File: src/rtl/pkt_sched.sv
`default_nettype none
// ============================================================================
// Module   : pkt_sched
// Purpose  : Packet-granular scheduler from NUM_Q per-priority packet FIFOs
//            onto a single egress stream with backpressure. Drains one whole
//            packet (sop..eop) at a time, drops packets whose head lacks sop,
//            and truncates packets longer than MAX_PKT_LEN words.
// Options  : PKT_SCHED_RR_EN - round-robin arbitration instead of strict
//            priority (index 0 highest).
// Revision : 1.0 - initial release
// ============================================================================
module pkt_sched #(
    parameter int DATA_W      = 16,
    parameter int NUM_Q       = 8,
    parameter int MAX_PKT_LEN = 32,
    parameter int CNT_W       = 16
) (
    input  logic                       clk,
    input  logic                       rst,
    input  logic [NUM_Q-1:0]           q_ready,
    input  logic [NUM_Q-1:0]           q_vld,
    input  logic [NUM_Q-1:0]           q_sop,
    input  logic [NUM_Q-1:0]           q_eop,
    input  logic [NUM_Q*DATA_W-1:0]    q_data,
    output logic [NUM_Q-1:0]           q_next_data,
    input  logic                       out_ready,
    output logic                       out_vld,
    output logic                       out_sop,
    output logic                       out_eop,
    output logic [DATA_W-1:0]          out_data,
    output logic [$clog2(NUM_Q)-1:0]   out_qid,
    output logic [CNT_W-1:0]           pkt_cnt,
    output logic [CNT_W-1:0]           err_cnt,
    output logic                       err
);

    localparam int                 c_QID_W   = $clog2(NUM_Q);
    localparam int                 c_WC_W    = $clog2(MAX_PKT_LEN + 1);
    localparam logic [1:0]         c_IDLE    = 2'd0;
    localparam logic [1:0]         c_XFER    = 2'd1;
    localparam logic [1:0]         c_FLUSH   = 2'd2;
    localparam logic [c_WC_W-1:0]  c_LAST    = c_WC_W'(MAX_PKT_LEN - 1);
    localparam logic [CNT_W-1:0]   c_CNT_MAX = '1;
    localparam logic [NUM_Q-1:0]   c_ONE     = NUM_Q'(1);

    logic [1:0]          r_state;
    logic [1:0]          w_state_nxt;
    logic [c_QID_W-1:0]  r_grant;
    logic [c_QID_W-1:0]  w_pick;
    logic [c_WC_W-1:0]   r_wcnt;
    logic                r_out_vld;
    logic                r_out_sop;
    logic                r_out_eop;
    logic [DATA_W-1:0]   r_out_data;
    logic [c_QID_W-1:0]  r_out_qid;
    logic [CNT_W-1:0]    r_pkt_cnt;
    logic [CNT_W-1:0]    r_err_cnt;
    logic                r_err;
    logic [DATA_W-1:0]   w_hd_data;
    logic                w_hd_vld;
    logic                w_hd_sop;
    logic                w_hd_eop;
    logic                w_load;
    logic                w_pop;
    logic                w_start;
    logic                w_fwd;
    logic                w_fwd_eop;
    logic                w_err_evt;
    logic                w_pkt_done;

    assign w_hd_vld = q_vld[r_grant];
    assign w_hd_sop = q_sop[r_grant];
    assign w_hd_eop = q_eop[r_grant];

    // Output register accepts a new word when empty or being consumed.
    assign w_load  = !r_out_vld || out_ready;
    // FLUSH drains regardless of downstream since nothing is forwarded.
    assign w_pop   = !rst && w_hd_vld &&
                     (((r_state == c_XFER) && w_load) || (r_state == c_FLUSH));
    assign w_start = (r_state == c_IDLE) && (|q_ready);

    assign q_next_data = w_pop ? (c_ONE << r_grant) : '0;

    assign out_vld  = r_out_vld;
    assign out_sop  = r_out_sop;
    assign out_eop  = r_out_eop;
    assign out_data = r_out_data;
    assign out_qid  = r_out_qid;
    assign pkt_cnt  = r_pkt_cnt;
    assign err_cnt  = r_err_cnt;
    assign err      = r_err;

    // Select the head word of the granted queue.
    always_comb begin
        w_hd_data = '0;
        for (int i = 0; i < NUM_Q; i++) begin
            if (r_grant == c_QID_W'(i)) begin
                w_hd_data = q_data[i*DATA_W +: DATA_W];
            end
        end
    end

`ifdef PKT_SCHED_RR_EN
    logic [c_QID_W-1:0] r_rr_ptr;

    // Pick the first ready queue at or after the round-robin pointer.
    always_comb begin
        int idx;
        idx    = 0;
        w_pick = '0;
        for (int k = NUM_Q - 1; k >= 0; k--) begin
            idx = (int'(r_rr_ptr) + k) % NUM_Q;
            if (q_ready[idx]) begin
                w_pick = c_QID_W'(idx);
            end
        end
    end

    // Advance the pointer past the queue whose packet just ended or aborted.
    always_ff @(posedge clk) begin
        if (rst) begin
            r_rr_ptr <= '0;
        end else if (w_pkt_done || w_err_evt) begin
            r_rr_ptr <= (r_grant == c_QID_W'(NUM_Q - 1)) ? '0 : r_grant + c_QID_W'(1);
        end
    end
`else
    // Strict priority: lowest ready index wins.
    always_comb begin
        w_pick = '0;
        for (int i = NUM_Q - 1; i >= 0; i--) begin
            if (q_ready[i]) begin
                w_pick = c_QID_W'(i);
            end
        end
    end
`endif

    // State register.
    always_ff @(posedge clk) begin
        if (rst) begin
            r_state <= c_IDLE;
        end else begin
            r_state <= w_state_nxt;
        end
    end

    // Next-state and per-word decode of the popped head word.
    always_comb begin
        w_state_nxt = r_state;
        w_fwd       = 1'b0;
        w_fwd_eop   = 1'b0;
        w_err_evt   = 1'b0;
        w_pkt_done  = 1'b0;
        case (r_state)
            c_IDLE: begin
                if (w_start) begin
                    w_state_nxt = c_XFER;
                end
            end
            c_XFER: begin
                if (w_pop) begin
                    if ((r_wcnt == '0) && !w_hd_sop) begin
                        // A sop-less word that also ends the fragment needs no flush.
                        w_err_evt   = 1'b1;
                        w_state_nxt = w_hd_eop ? c_IDLE : c_FLUSH;
                    end else begin
                        w_fwd     = 1'b1;
                        w_fwd_eop = w_hd_eop;
                        if (w_hd_eop) begin
                            w_pkt_done  = 1'b1;
                            w_state_nxt = c_IDLE;
                        end else if (r_wcnt == c_LAST) begin
                            w_fwd_eop   = 1'b1;
                            w_err_evt   = 1'b1;
                            w_state_nxt = c_FLUSH;
                        end
                    end
                end
            end
            c_FLUSH: begin
                if (w_pop && w_hd_eop) begin
                    w_state_nxt = c_IDLE;
                end
            end
            default: w_state_nxt = c_IDLE;
        endcase
    end

    // Grant, word counter, output register, statistics and error pulse.
    always_ff @(posedge clk) begin
        if (rst) begin
            r_grant    <= '0;
            r_wcnt     <= '0;
            r_out_vld  <= 1'b0;
            r_out_sop  <= 1'b0;
            r_out_eop  <= 1'b0;
            r_out_data <= '0;
            r_out_qid  <= '0;
            r_pkt_cnt  <= '0;
            r_err_cnt  <= '0;
            r_err      <= 1'b0;
        end else begin
            r_err <= w_err_evt;
            if (w_start) begin
                r_grant <= w_pick;
                r_wcnt  <= '0;
            end else if (w_fwd) begin
                r_wcnt <= r_wcnt + c_WC_W'(1);
            end
            if (w_load) begin
                r_out_vld  <= w_fwd;
                r_out_sop  <= w_fwd && w_hd_sop;
                r_out_eop  <= w_fwd && w_fwd_eop;
                r_out_data <= w_fwd ? w_hd_data : '0;
                r_out_qid  <= w_fwd ? r_grant : '0;
            end
            if (w_pkt_done && (r_pkt_cnt != c_CNT_MAX)) begin
                r_pkt_cnt <= r_pkt_cnt + CNT_W'(1);
            end
            if (w_err_evt && (r_err_cnt != c_CNT_MAX)) begin
                r_err_cnt <= r_err_cnt + CNT_W'(1);
            end
        end
    end

endmodule
`default_nettype wire
File: config.mk
export PLATFORM = asap7
export DESIGN_NAME = pkt_sched
export DESIGN_NICKNAME = d
export VERILOG_FILES = /design/src/rtl/pkt_sched.sv
export SDC_FILE = /design/constraint.sdc
export NUM_CORES = 1
export LEC_CHECK = 0
export ABC_AREA = 1
export BUFFER_PORTS_ARGS = -buffer_cell BUFx2_ASAP7_75t_R
export CAP_MARGIN = 30
export CORE_UTILIZATION = 31
export CORNER = TC
export CTS_BUF_LIST = BUFx8_ASAP7_75t_R
export CTS_CLUSTER_DIAMETER = 20
export CTS_CLUSTER_SIZE = 30
export DETAILED_ROUTE_END_ITERATION = 6
export PLACE_DENSITY_LB_ADDON = 0.3
export RECOVER_POWER = 25
export SYNTH_ARGS = -nofsm -noshare
export SYNTH_HDL_FRONTEND = slang
export SYNTH_SLANG_ARGS = --single-unit
File: constraint.sdc
# times in ps, capacitances in fF
create_clock -name clk -period 855 [get_ports clk]
set_input_delay 85.5 -clock clk [delete_from_list [all_inputs] [get_ports clk]]
set_output_delay 85.5 -clock clk [all_outputs]
set_load 5 [all_outputs]
* After elaboration in Yosys (flattened, before gate mapping)
Cells that the tools add are included.
Word-level totals: flip-flop bits (word level) 66, bits in latches 0, RAM bits 0, memory bits (read-only) 0, input bits 163, output and inout bits 63, word-level logic and storage cells 102, memories kept 0
Operators by class: add/subtract/negate cells 3, multipliers 0, div/mod/pow operators 0, order comparisons 1, equal/unequal tests 16, shift operators 1, multiplexer cells 49, bitwise operators 0, reductions and logical operators 21
Operators with widths (count):
- $mux W16 | 9
- $add A16 B1 Y16 const B | 2
- $ne A16 B16 Y1 const B | 2
- $mux W3 | 9
- $mux W1 | 19
- $mux W2 | 7
- $eq A3 B3 Y1 const B | 4
- $logic_and A1 B1 Y1 | 10
- $bmux W1 S3 | 3
- $mux W8 | 1
- $reduce_or A8 Y1 | 1
- $shl A1 B3 Y8 const A | 1
- $add A6 B1 Y6 const B | 1
- $eq A3 B2 Y1 const B | 2
- $eq A6 B5 Y1 const B | 1
- $logic_not A6 Y1 | 1
- $pmux W2 S3 | 1
- $lt A3 B4 Y1 const B | 1
- $ne A2 B2 Y1 const B | 2
- $ne A4 B2 Y1 const B | 1
- $reduce_and A4 Y1 | 1
- $eq A3 B1 Y1 const B | 1
- $logic_not A1 Y1 | 3
- $logic_not A3 Y1 | 1
- other kinds (6) | 7

* Longest topological paths before layout
Gate-level depths: netlist (run 1).
depth after elaboration 10, mapped depth 14, gate-level depth less buffers 11

* Worst setup path after synthesis (run 1)
OpenSTA, ideal clock, no wires.
path kind input -> register, start input rst, end register r_out_data[0] (netlist: out_data[0]), setup time 21.5 ps, arrival time 336.5 ps, required time 833.5 ps, path slack 497.0 ps, cell stages on the path 10, buffers on the path 2, cells stage by stage BUFx2 -> INVx1 -> NAND2x1 -> AOI21x1 -> NAND2x2 -> NOR2x2 -> NAND2x2 -> BUFx3 -> OR3x1 -> AOI21x1
On the way: cells in the longest elaborated chain, start to end 6
Ends and longest elaborated chain:
- from (decl) | RTL line 19 | input logic rst,
- $logic_not A1 Y1 | RTL line 78 | assign w_pop = !rst && w_hd_vld &&
- $logic_and A1 B1 Y1 (2 in a row) | RTL line 78
- $mux W1 | RTL line 162 | if (w_pop) begin
- $mux W1 | RTL line 155 | case (r_state)
- $mux W16 | RTL line 215 | r_out_data <= w_fwd ? w_hd_data : '0;
- to (signal assigned) | RTL line 215
- to (decl) | RTL line 54 | logic [DATA_W-1:0] r_out_data;
Parallel ways exist; a longest one is shown, timed or not. A chain may end at the register's enable or synchronous reset.

* Worst setup path after layout (run 1)
start register r_grant[1], end output q_next_data[7]
On the way: cells in the longest elaborated chain, start to end 5, elaborated cells between the ends (all ways) 6, classes of those cells shift (1); mux (3); reduce/logical (2)
Ends and longest elaborated chain:
- from (decl) | RTL line 48 | logic [c_QID_W-1:0] r_grant;
- from (signal assigned) | RTL line 206 | r_grant <= w_pick;
- $bmux W1 S3 | RTL line 71 | assign w_hd_vld = q_vld[r_grant];
- $mux W1 (not written as such) | RTL line 71
- $logic_and A1 B1 Y1 (2 in a row) | RTL line 78
- $mux W8 (*) | RTL line 82 | assign q_next_data = w_pop ? (c_ONE << r_grant) : '0;
- to (decl) | RTL line 25 | output logic [NUM_Q-1:0] q_next_data,
Every way passes the cells marked *; elsewhere a longest branch is shown, timed or not. The select of a mux whose other input is x is not followed.

==> flow_summary.yaml, run 1 <==
global_route:
  grt_pass1_vias: 6352
  grt_max_degree: 34
  grt_overflow_total: 0
  grt_use_total_pct: 7.64
  grt_pass1_wl_um: 3340
floorplanning:
  ios: 226
  initial_core_util_pct: 31.6
  die_w_um: 18.4
  die_h_um: 18.4
  die_area_um2: 339
  rows: 60
  core_area_um2: 265
job:
  cap_violations: 0
pwr:
  p_leak_nw: 91.0
  p_per_area_nw_per_um2: 2480
  ir_worst_vdd_mv: 0.869
timing:
  skew_ps: 2.98
  tightest_slew_ps: 190
  tns_ps: 0
  max_slew_margin_pct: 40.6
  timing.final.crit_share_pct: 70.3
  setup_viol: 0
  rsz0062_at_grt: "false"
  hold_violations: 0
  min_period_ps: 601
  slew_violations: 0
  max_freq_ghz: 1.66
final_layout:
  drive_gt1_share_pct: 38.2
  mostFrequentLayoutCells: "225 x BUFx2, 118 x NAND2x1, 102 x INVx1, 67 x AOI21x1, 66 x DFFHQNx1"
  n_antenna_cell: 0
  final_common_cell: "BUFx2"
  areaGrowthSynthToFinish_pct: 22.6
  nets: 1071
  fin_area_um2: 103
detailed_routing:
  drt_iter0_drc: 77
  vias_per_cell: 6.37
  wl_um: 2140
  dr_wl_m3_um: 898
  dr_wl_m4_um: 207
  vias: 6584
  ant_nets: 0
  first_pass_iters: 4
  post-route-drc-count: 0
  routedWlPerCell_um: 2.07
  wl_m2_um: 882
critical_path:
  crit_required_ps: 770
  start_kind: "flip-flop"
  worstSetupPathType: "flip-flop to output pin"
  end_kind: "output pin"
  reg2regPathDepth: 11
  critPathMaxFanout: 28
  arrival_ps: 515
hold_path:
  holdPathStages: 1
  hold_class: "flip-flop to flip-flop"
cts:
  holdBufCountCts: 0
  cts_root_buffer: "BUFx8"
  post_cts_resized: 0
  cts_made_buffers: 9
  tritoncts: "done"
  cts_buffer_depth: 2
  cts_max_level: 3
  cts_setup_buffers: 0
  worstSkewPairLatency_ps: 54
  cts_num_sinks: 66
  path_clk_slew_ps: 16
synthesis:
  ys_seq_elements: 66
  synthesis.area_um2: 83.6
  synthArstFlopShare_pct: 0
  postSynthCellCount: 703
  ys_types: 35
  ys_warn_count: 1
  synth_nets: 866
  yosysSeqAreaShare_pct: 23.0
  synthFlopType: "DFFHQNx1"
  syn_avg_cell_area_um2: 0.119
status:
  status: "completed"
placement:
  portBuffers: 225
  gp_congestion: 0.551
  dpl.hpwl_um: 1730
  placed_area_um2: 100
[state kept, by name, summed over array words and instances (netlist names)]
signal    count
err_cnt      16
out_data     16
pkt_cnt      16
r_wcnt        6
out_qid       3
r_grant       3
r_state       2
err           1
out_eop       1
out_sop       1
out_vld       1
[logic make-up after synthesis]
group	share of synthesized area (%)
simple gates	33.2
compound gates	27.9
buf+inv	10.2
flops	23.0
xor+xnor	5.75
[metrics by stage]
step	setup WS [ps]	instances	util, %	total power [W]	hold WS (ps)
final	254	1033	38.7	0.000254	58.7
after global routing	223	1033	38.7	0.000263	60.6
after CTS	304	1033	38.7	0.000256	59.0
after detailed placement	350	1017	37.9	0.000176	58.9
after global placement	355	1017	37.9	0.000176	58.2
after floorplan	497	703	-	0.000156	56.2
[synthesized netlist by cell type (2+ instances only)]
cell type    n  area [um^2]
XOR2x2      30         4.81
NOR2x2       3        0.437
AND3x1      16         1.40
OA21x2       7        0.714
OA211x2      2        0.233
INVx3        3        0.219
BUFx4f       2        0.233
BUFx2       19         1.39
OR3x1        7        0.612
AOI22x1     29         4.23
BUFx6f       6        0.875
AO32x1       2        0.233
AND2x2      34         2.97
INVx2        4        0.233
NAND2x2     19         2.77
AOI211x1     3        0.525
INVx1       99         4.33
NAND2x1    118         10.3
NAND3x1     19         3.05
AND4x1       9        0.919
AOI221x1    16         3.27
AO22x1       6        0.787
AOI21x1     67         7.81
DFFHQNx1    66         19.2
NOR2x1      50         4.37
OAI21x1     33         3.85
AO21x1      19         1.66
BUFx12f      2        0.525
OR4x1        2        0.204
BUFx3        6        0.525
[final timing paths]
path / start / end / slack (ps)
setup reg to reg: r_grant[1]$_SDFFE_PP0P_ / pkt_cnt[3]$_SDFFE_PP0P_ / 288
hold / removal: r_wcnt[1]$_SDFFE_PP0P_ / r_wcnt[1]$_SDFFE_PP0P_ / 59
setup / recovery: r_grant[1]$_SDFFE_PP0P_ / q_next_data[7] / 254
hold reg to reg: r_wcnt[1]$_SDFFE_PP0P_ / r_wcnt[1]$_SDFFE_PP0P_ / 59
[where the power goes]
group / switching [W] / internal, W
clock network: 0.0000391 / 0.0000429
logic: 0.0000449 / 0.0000317
registers: 0.00000215 / 0.0000936
total: 0.0000861 / 0.000168
[worst max-delay path, stage by stage, from the launching register on]
cell	delay, ps
DFFHQNx1	114
INVx1	113
NAND2x2	41
NOR2x1	16
BUFx3	52
INVx1	59
NOR2x1	24
BUFx2	33
[per-layer routing]
metal / GRT usage, % / part of all wire, %
M7: 0 / 0
M4: 3.62 / 9.7
M5: 3.39 / 7.1
M2: 17.6 / 41
M3: 13.3 / 42
M6: 0 / 0
[layout make-up]
type / instances / area (um^2)
Fill cell: 1412 / 163
Sequential cell: 66 / 19.2
Timing Repair Buffer: 229 / 16.8
Tap cell: 120 / 3.50
Clock buffer: 10 / 1.75
Inverter: 108 / 4.91
Multi-Input combinational cell: 494 / 55.9
Clock inverter: 6 / 0.496
No activity file was read; power rests on OpenSTA's default activity.
==> run 2: changes to the inputs <==
==> constraint.sdc (replaced) <==
# times in ps, capacitances in fF
create_clock -name clk -period 590 [get_ports clk]
set_input_delay 59 -clock clk [delete_from_list [all_inputs] [get_ports clk]]
set_output_delay 59 -clock clk [all_outputs]
set_load 5 [all_outputs]
==> run 2 against run 1 <==
Net effect: via count rose by 3.2%; non-clock buffer count is 2 higher; register-to-register slack worse by 160 ps; sequential share of layout area fell by 0.077 points; first-iteration DRC count increased by 7.8%; hold slack got worse by 18 ps; wire length rose by 2.9%; flip-flop and latch count stayed put; critical endpoint unchanged; largest cell class unchanged.
==> flow_summary.yaml, run 2 (synthesized netlist as in run 1, its figures left out) <==
final_layout:
  areaGrowthSynthToFinish_pct: 23.1
  mostFrequentLayoutCells: "225 x BUFx2, 118 x NAND2x1, 102 x INVx1, 67 x AOI21x1, 66 x DFFHQNx1"
  final_common_cell: "BUFx2"
  post-route-util_pct: 38.8
  nets: 1073
  nFillCells: 1397
  drive_gt1_share_pct: 38.4
  n_antenna_cell: 0
global_route:
  grt_pass1_vias: 6271
  grt_use_total_pct: 7.73
  grt_pass1_wl_um: 3340
  grt_overflow_total: 0
  grt_max_degree: 51
detailed_routing:
  routedWlPerCell_um: 2.13
  first_pass_iters: 4
  post-route-drc-count: 0
  vias: 6796
  vias_per_cell: 6.57
  ant_nets: 0
  wl_um: 2200
  drt_iter0_drc: 83
pwr:
  p_per_area_nw_per_um2: 3650
  ir_worst_vdd_mv: 1.48
  p_leak_nw: 91.8
critical_path:
  worstSetupPathType: "flip-flop to output pin"
  worstPathCellList: "INVx5 -> NAND2x2 -> NOR2x1 -> INVx1 -> NOR2x1 -> BUFx2"
  critPathMaxFanout: 18
  end_kind: "output pin"
  slowest_stage: "DFFHQNx1"
  cpMostUsedCell: "NOR2x1"
  crit_required_ps: 531
  slowest_delay_ps: 109
  arrival_ps: 459
  start_kind: "flip-flop"
floorplanning:
  ios: 226
  core_area_um2: 265
  die_area_um2: 339
  rows: 60
  die_h_um: 18.4
  die_w_um: 18.4
  initial_core_util_pct: 31.6
timing:
  tns_ps: 0
  skew_ps: 3.30
  setup_viol: 0
  final.setup.worst_slack_ps: 71.8
  rsz0062_at_grt: "false"
  fin_hold_ws_ps: 40.6
  max_slew_margin_pct: 39.5
  min_period_ps: 518
  tightest_slew_ps: 193
  max_freq_ghz: 1.93
  slew_violations: 0
  hold_violations: 0
  timing.final.crit_share_pct: 87.8
cts:
  cts_max_level: 3
  worstSkewPairLatency_ps: 54
  cts_buffer_depth: 2
  path_clk_slew_ps: 15
  cts_setup_buffers: 0
  cts_made_buffers: 9
  tritoncts: "done"
  cts_num_sinks: 66
  cts_root_buffer: "BUFx8"
  post_cts_resized: 0
  holdBufCountCts: 0
status:
  status: "completed"
job:
  cap_violations: 0
placement:
  gp_congestion: 0.552
  pre_cts_slack_ps: 133
  dpl.hpwl_um: 1760
  portBuffers: 225
hold_path:
  hold_class: "input pin to flip-flop"
==> run 2: per-layer routing <==
metal | routed length (um) | GRT usage [%] | part of all wire, %
M6 | 0 | 0 | 0
M5 | 173 | 3.89 | 7.9
M2 | 891 | 17.7 | 40
M4 | 216 | 3.58 | 9.8
M7 | 0 | 0 | 0
M3 | 919 | 13.3 | 42
==> run 2: stage by stage <==
stage / area (um^2) / power, W / instances
after floorplan: 83.6 / 0.000226 / 703
after global placement: 101 / 0.000255 / 1019
after detailed placement: 101 / 0.000255 / 1019
after CTS: 103 / 0.000379 / 1035
after global routing: 103 / 0.000388 / 1035
final: 103 / 0.000376 / 1035
==> run 2: worst max-delay path, delay by kind of cell, from the launching register on <==
family,cells,cell delay [ps]
buffers and inverters,3,159
flip-flops,1,109
AND/OR/NAND/NOR,3,128
==> run 2: final timing paths <==
check | from | to | slack, ps | depth (start not counted)
setup reg to reg | r_grant[0]$_SDFFE_PP0P_ | pkt_cnt[4]$_SDFFE_PP0P_ | 124 | 10
hold reg to reg | r_wcnt[1]$_SDFFE_PP0P_ | r_wcnt[1]$_SDFFE_PP0P_ | 59 | 1
hold / removal | q_ready[1] | r_grant[1]$_SDFFE_PP0P_ | 41 | 3
setup / recovery | r_grant[0]$_SDFFE_PP0P_ | q_next_data[7] | 72 | 6
==> run 2: final cells by class <==
type                       instances  area, um^2  area share [%]
clock buffer                      12        2.10            2.04
timing repair buffer             231        17.0            16.5
multi-input combinational        494        55.9            54.3
inverter                         108        4.94            4.80
tap                              120        3.50            3.40
clock inverter                     4       0.306           0.297
sequential                        66        19.2            18.7
==> run 2: report_power, final <==
part	switching [W]	internal [W]	total, W
sequential	0.00000342	0.000136	0.000139
clock	0.0000546	0.0000714	0.000126
combinational	0.0000645	0.0000460	0.000111
==> run 3: changes to the inputs <==
--- a/config.mk
+++ b/config.mk
@@ -10,7 +10,7 @@
 export CAP_MARGIN = 30
 export CORE_UTILIZATION = 31
 export CORNER = TC
-export CTS_BUF_LIST = BUFx8_ASAP7_75t_R
+export CTS_BUF_LIST = BUFx16f_ASAP7_75t_R
 export CTS_CLUSTER_DIAMETER = 20
 export CTS_CLUSTER_SIZE = 30
 export DETAILED_ROUTE_END_ITERATION = 6
==> run 3 against run 2 <==
Net effect: maximum frequency grew 1.4%; clock skew grew 0.54 ps; sequential share of layout area shrank 0.21 points; hold slack gained 7.4 ps; wire length grew 0.18%; combinational power is essentially flat; die area is the same; critical path depth is the same; cell count is the same; total power grew 16%; critical path type unchanged.
==> flow_summary.yaml, run 3 (synthesized netlist as in run 1, its figures left out) <==
status:
  status: "completed"
timing:
  skew_ps: 3.84
  timing.final.crit_share_pct: 86.6
  max_slew_margin_pct: 39.2
  max_freq_ghz: 1.96
  slew_violations: 0
  tightest_slew_ps: 194
  tns_ps: 0
  hold_violations: 0
  rsz0062_at_grt: "false"
  final.setup.worst_slack_ps: 78.9
  min_period_ps: 511
  setup_viol: 0
cts:
  holdBufCountCts: 0
  cts_made_buffers: 9
  cts_buffer_depth: 2
  post_cts_resized: 0
  path_clk_slew_ps: 10
  cts_root_buffer: "BUFx16f"
  cts_setup_buffers: 0
  worstSkewPairLatency_ps: 48
  cts_num_sinks: 66
  cts_max_level: 3
  tritoncts: "done"
placement:
  gp_congestion: 0.552
  dpl.hpwl_um: 1760
  portBuffers: 225
  placed_area_um2: 101
  pre_cts_slack_ps: 133
final_layout:
  final_common_cell: "BUFx2"
  nFillCells: 1399
  areaGrowthSynthToFinish_pct: 24.5
  nets: 1073
  multi_input_comb_area_um2: 55.9
  regArea_um2: 19.2
  mostFrequentLayoutCells: "225 x BUFx2, 118 x NAND2x1, 102 x INVx1, 67 x AOI21x1, 66 x DFFHQNx1"
  drive_gt1_share_pct: 38.4
  n_antenna_cell: 0
  fin_area_um2: 104
floorplanning:
  rows: 60
  die_area_um2: 339
  core_area_um2: 265
  initial_core_util_pct: 31.6
  die_w_um: 18.4
  ios: 226
  die_h_um: 18.4
hold_path:
  holdPathStages: 3
  hold_class: "input pin to flip-flop"
  holdCritStartpoint: "q_ready[1]"
  whs_endpoint: "r_grant[1]$_SDFFE_PP0P_"
detailed_routing:
  post-route-drc-count: 0
  first_pass_iters: 4
  vias_per_cell: 6.55
  wl_um: 2210
  ant_nets: 0
  routedWlPerCell_um: 2.13
  vias: 6778
  drt_iter0_drc: 78
critical_path:
  cpMostUsedCell: "NOR2x1"
  slowest_delay_ps: 107
  ff2ff_setup_slack_ps: 124
  arrival_ps: 452
  end_kind: "output pin"
  start_kind: "flip-flop"
  crit_required_ps: 531
  r2r_end: "pkt_cnt[4]$_SDFFE_PP0P_"
  critPathMaxFanout: 18
  worstReg2RegStart: "r_grant[0]$_SDFFE_PP0P_"
  slowest_stage: "DFFHQNx1"
  cp_top_family: "buffers and inverters"
  cp_num_buf_inv: 3
  worstSetupPathType: "flip-flop to output pin"
  worstPathCellList: "INVx5 -> NAND2x2 -> NOR2x1 -> INVx1 -> NOR2x1 -> BUFx2"
  reg2regPathDepth: 10
global_route:
  grt_max_degree: 51
  grt_pass1_wl_um: 3350
  grt_overflow_total: 0
  grt_pass1_vias: 6302
  grt_use_total_pct: 7.74
pwr:
  ir_worst_vdd_mv: 2.17
  p_leak_nw: 94.1
  total_power_w: 0.000435
  p_per_area_nw_per_um2: 4180
job:
  cap_violations: 0
run 3: cell count changes in the layout (fill, tap and decap cells not counted), sizes merged:
cell  previous run  this run
INV            112       114
BUF            243       241
run 3: how the worst max path moves through the flow:
stage | startpoint | endpoint | slack, ps | cells past startpoint
3_3_place_gp | r_grant[0]$_SDFFE_PP0P_ | pkt_cnt[3]$_SDFFE_PP0P_ | 138 | 10
2_1_floorplan | r_grant[1]$_SDFFE_PP0P_ | pkt_cnt[5]$_SDFFE_PP0P_ | 247 | 12
6_report | r_grant[0]$_SDFFE_PP0P_ | q_next_data[7] | 79 | 6
3_5_place_dp | r_grant[0]$_SDFFE_PP0P_ | pkt_cnt[2]$_SDFFE_PP0P_ | 133 | 10
4_1_cts | r_grant[0]$_SDFFE_PP0P_ | q_next_data[7] | 83 | 6
5_1_grt | r_grant[0]$_SDFFE_PP0P_ | q_next_data[7] | 63 | 6
run 3: area by class of cell:
cell class / count / area share (%)
multi-input cells: 494 / 53.6
flip-flops and latches: 66 / 18.5
repair buffers: 231 / 16.3
inverters: 108 / 4.75
well taps: 120 / 3.36
clock buffers: 10 / 3.08
clock inverters: 6 / 0.378
run 3: per-stage QoR:
stage | hold slack [ps] | std cells | util (%)
6_report | 48.0 | 1035 | 39.3
5_1_grt | 48.7 | 1035 | 39.3
4_1_cts | 45.6 | 1035 | 39.3
3_5_place_dp | 58.8 | 1019 | 37.9
3_3_place_gp | 58.6 | 1019 | 37.9
2_1_floorplan | 56.2 | 703 | -
run 3: where the power goes:
group / total, W / leakage (nW) / switching, W / internal, W
clock network: 0.000184 / 5.50 / 0.0000649 / 0.000119
registers: 0.000140 / 14.5 / 0.00000341 / 0.000137
logic: 0.000111 / 74.2 / 0.0000646 / 0.0000460
total: 0.000435 / 94.1 / 0.000133 / 0.000302
run 3: tightest hold or removal path, delay by kind of cell:
family,cells,cell delay [ps]
AO/OA/AOI/OAI,1,22
buffers and inverters,1,16
AND/OR/NAND/NOR,1,9
run 3: metal layers:
metal | wire, um | vias up | track usage (%)
M1 | - | 2708 | -
M2 | 895 | 3495 | 17.7
M3 | 910 | 404 | 13.3
M4 | 221 | 171 | 3.62
M5 | 177 | 0 | 3.92
M6 | 0 | 0 | 0
M7 | 0 | - | 0
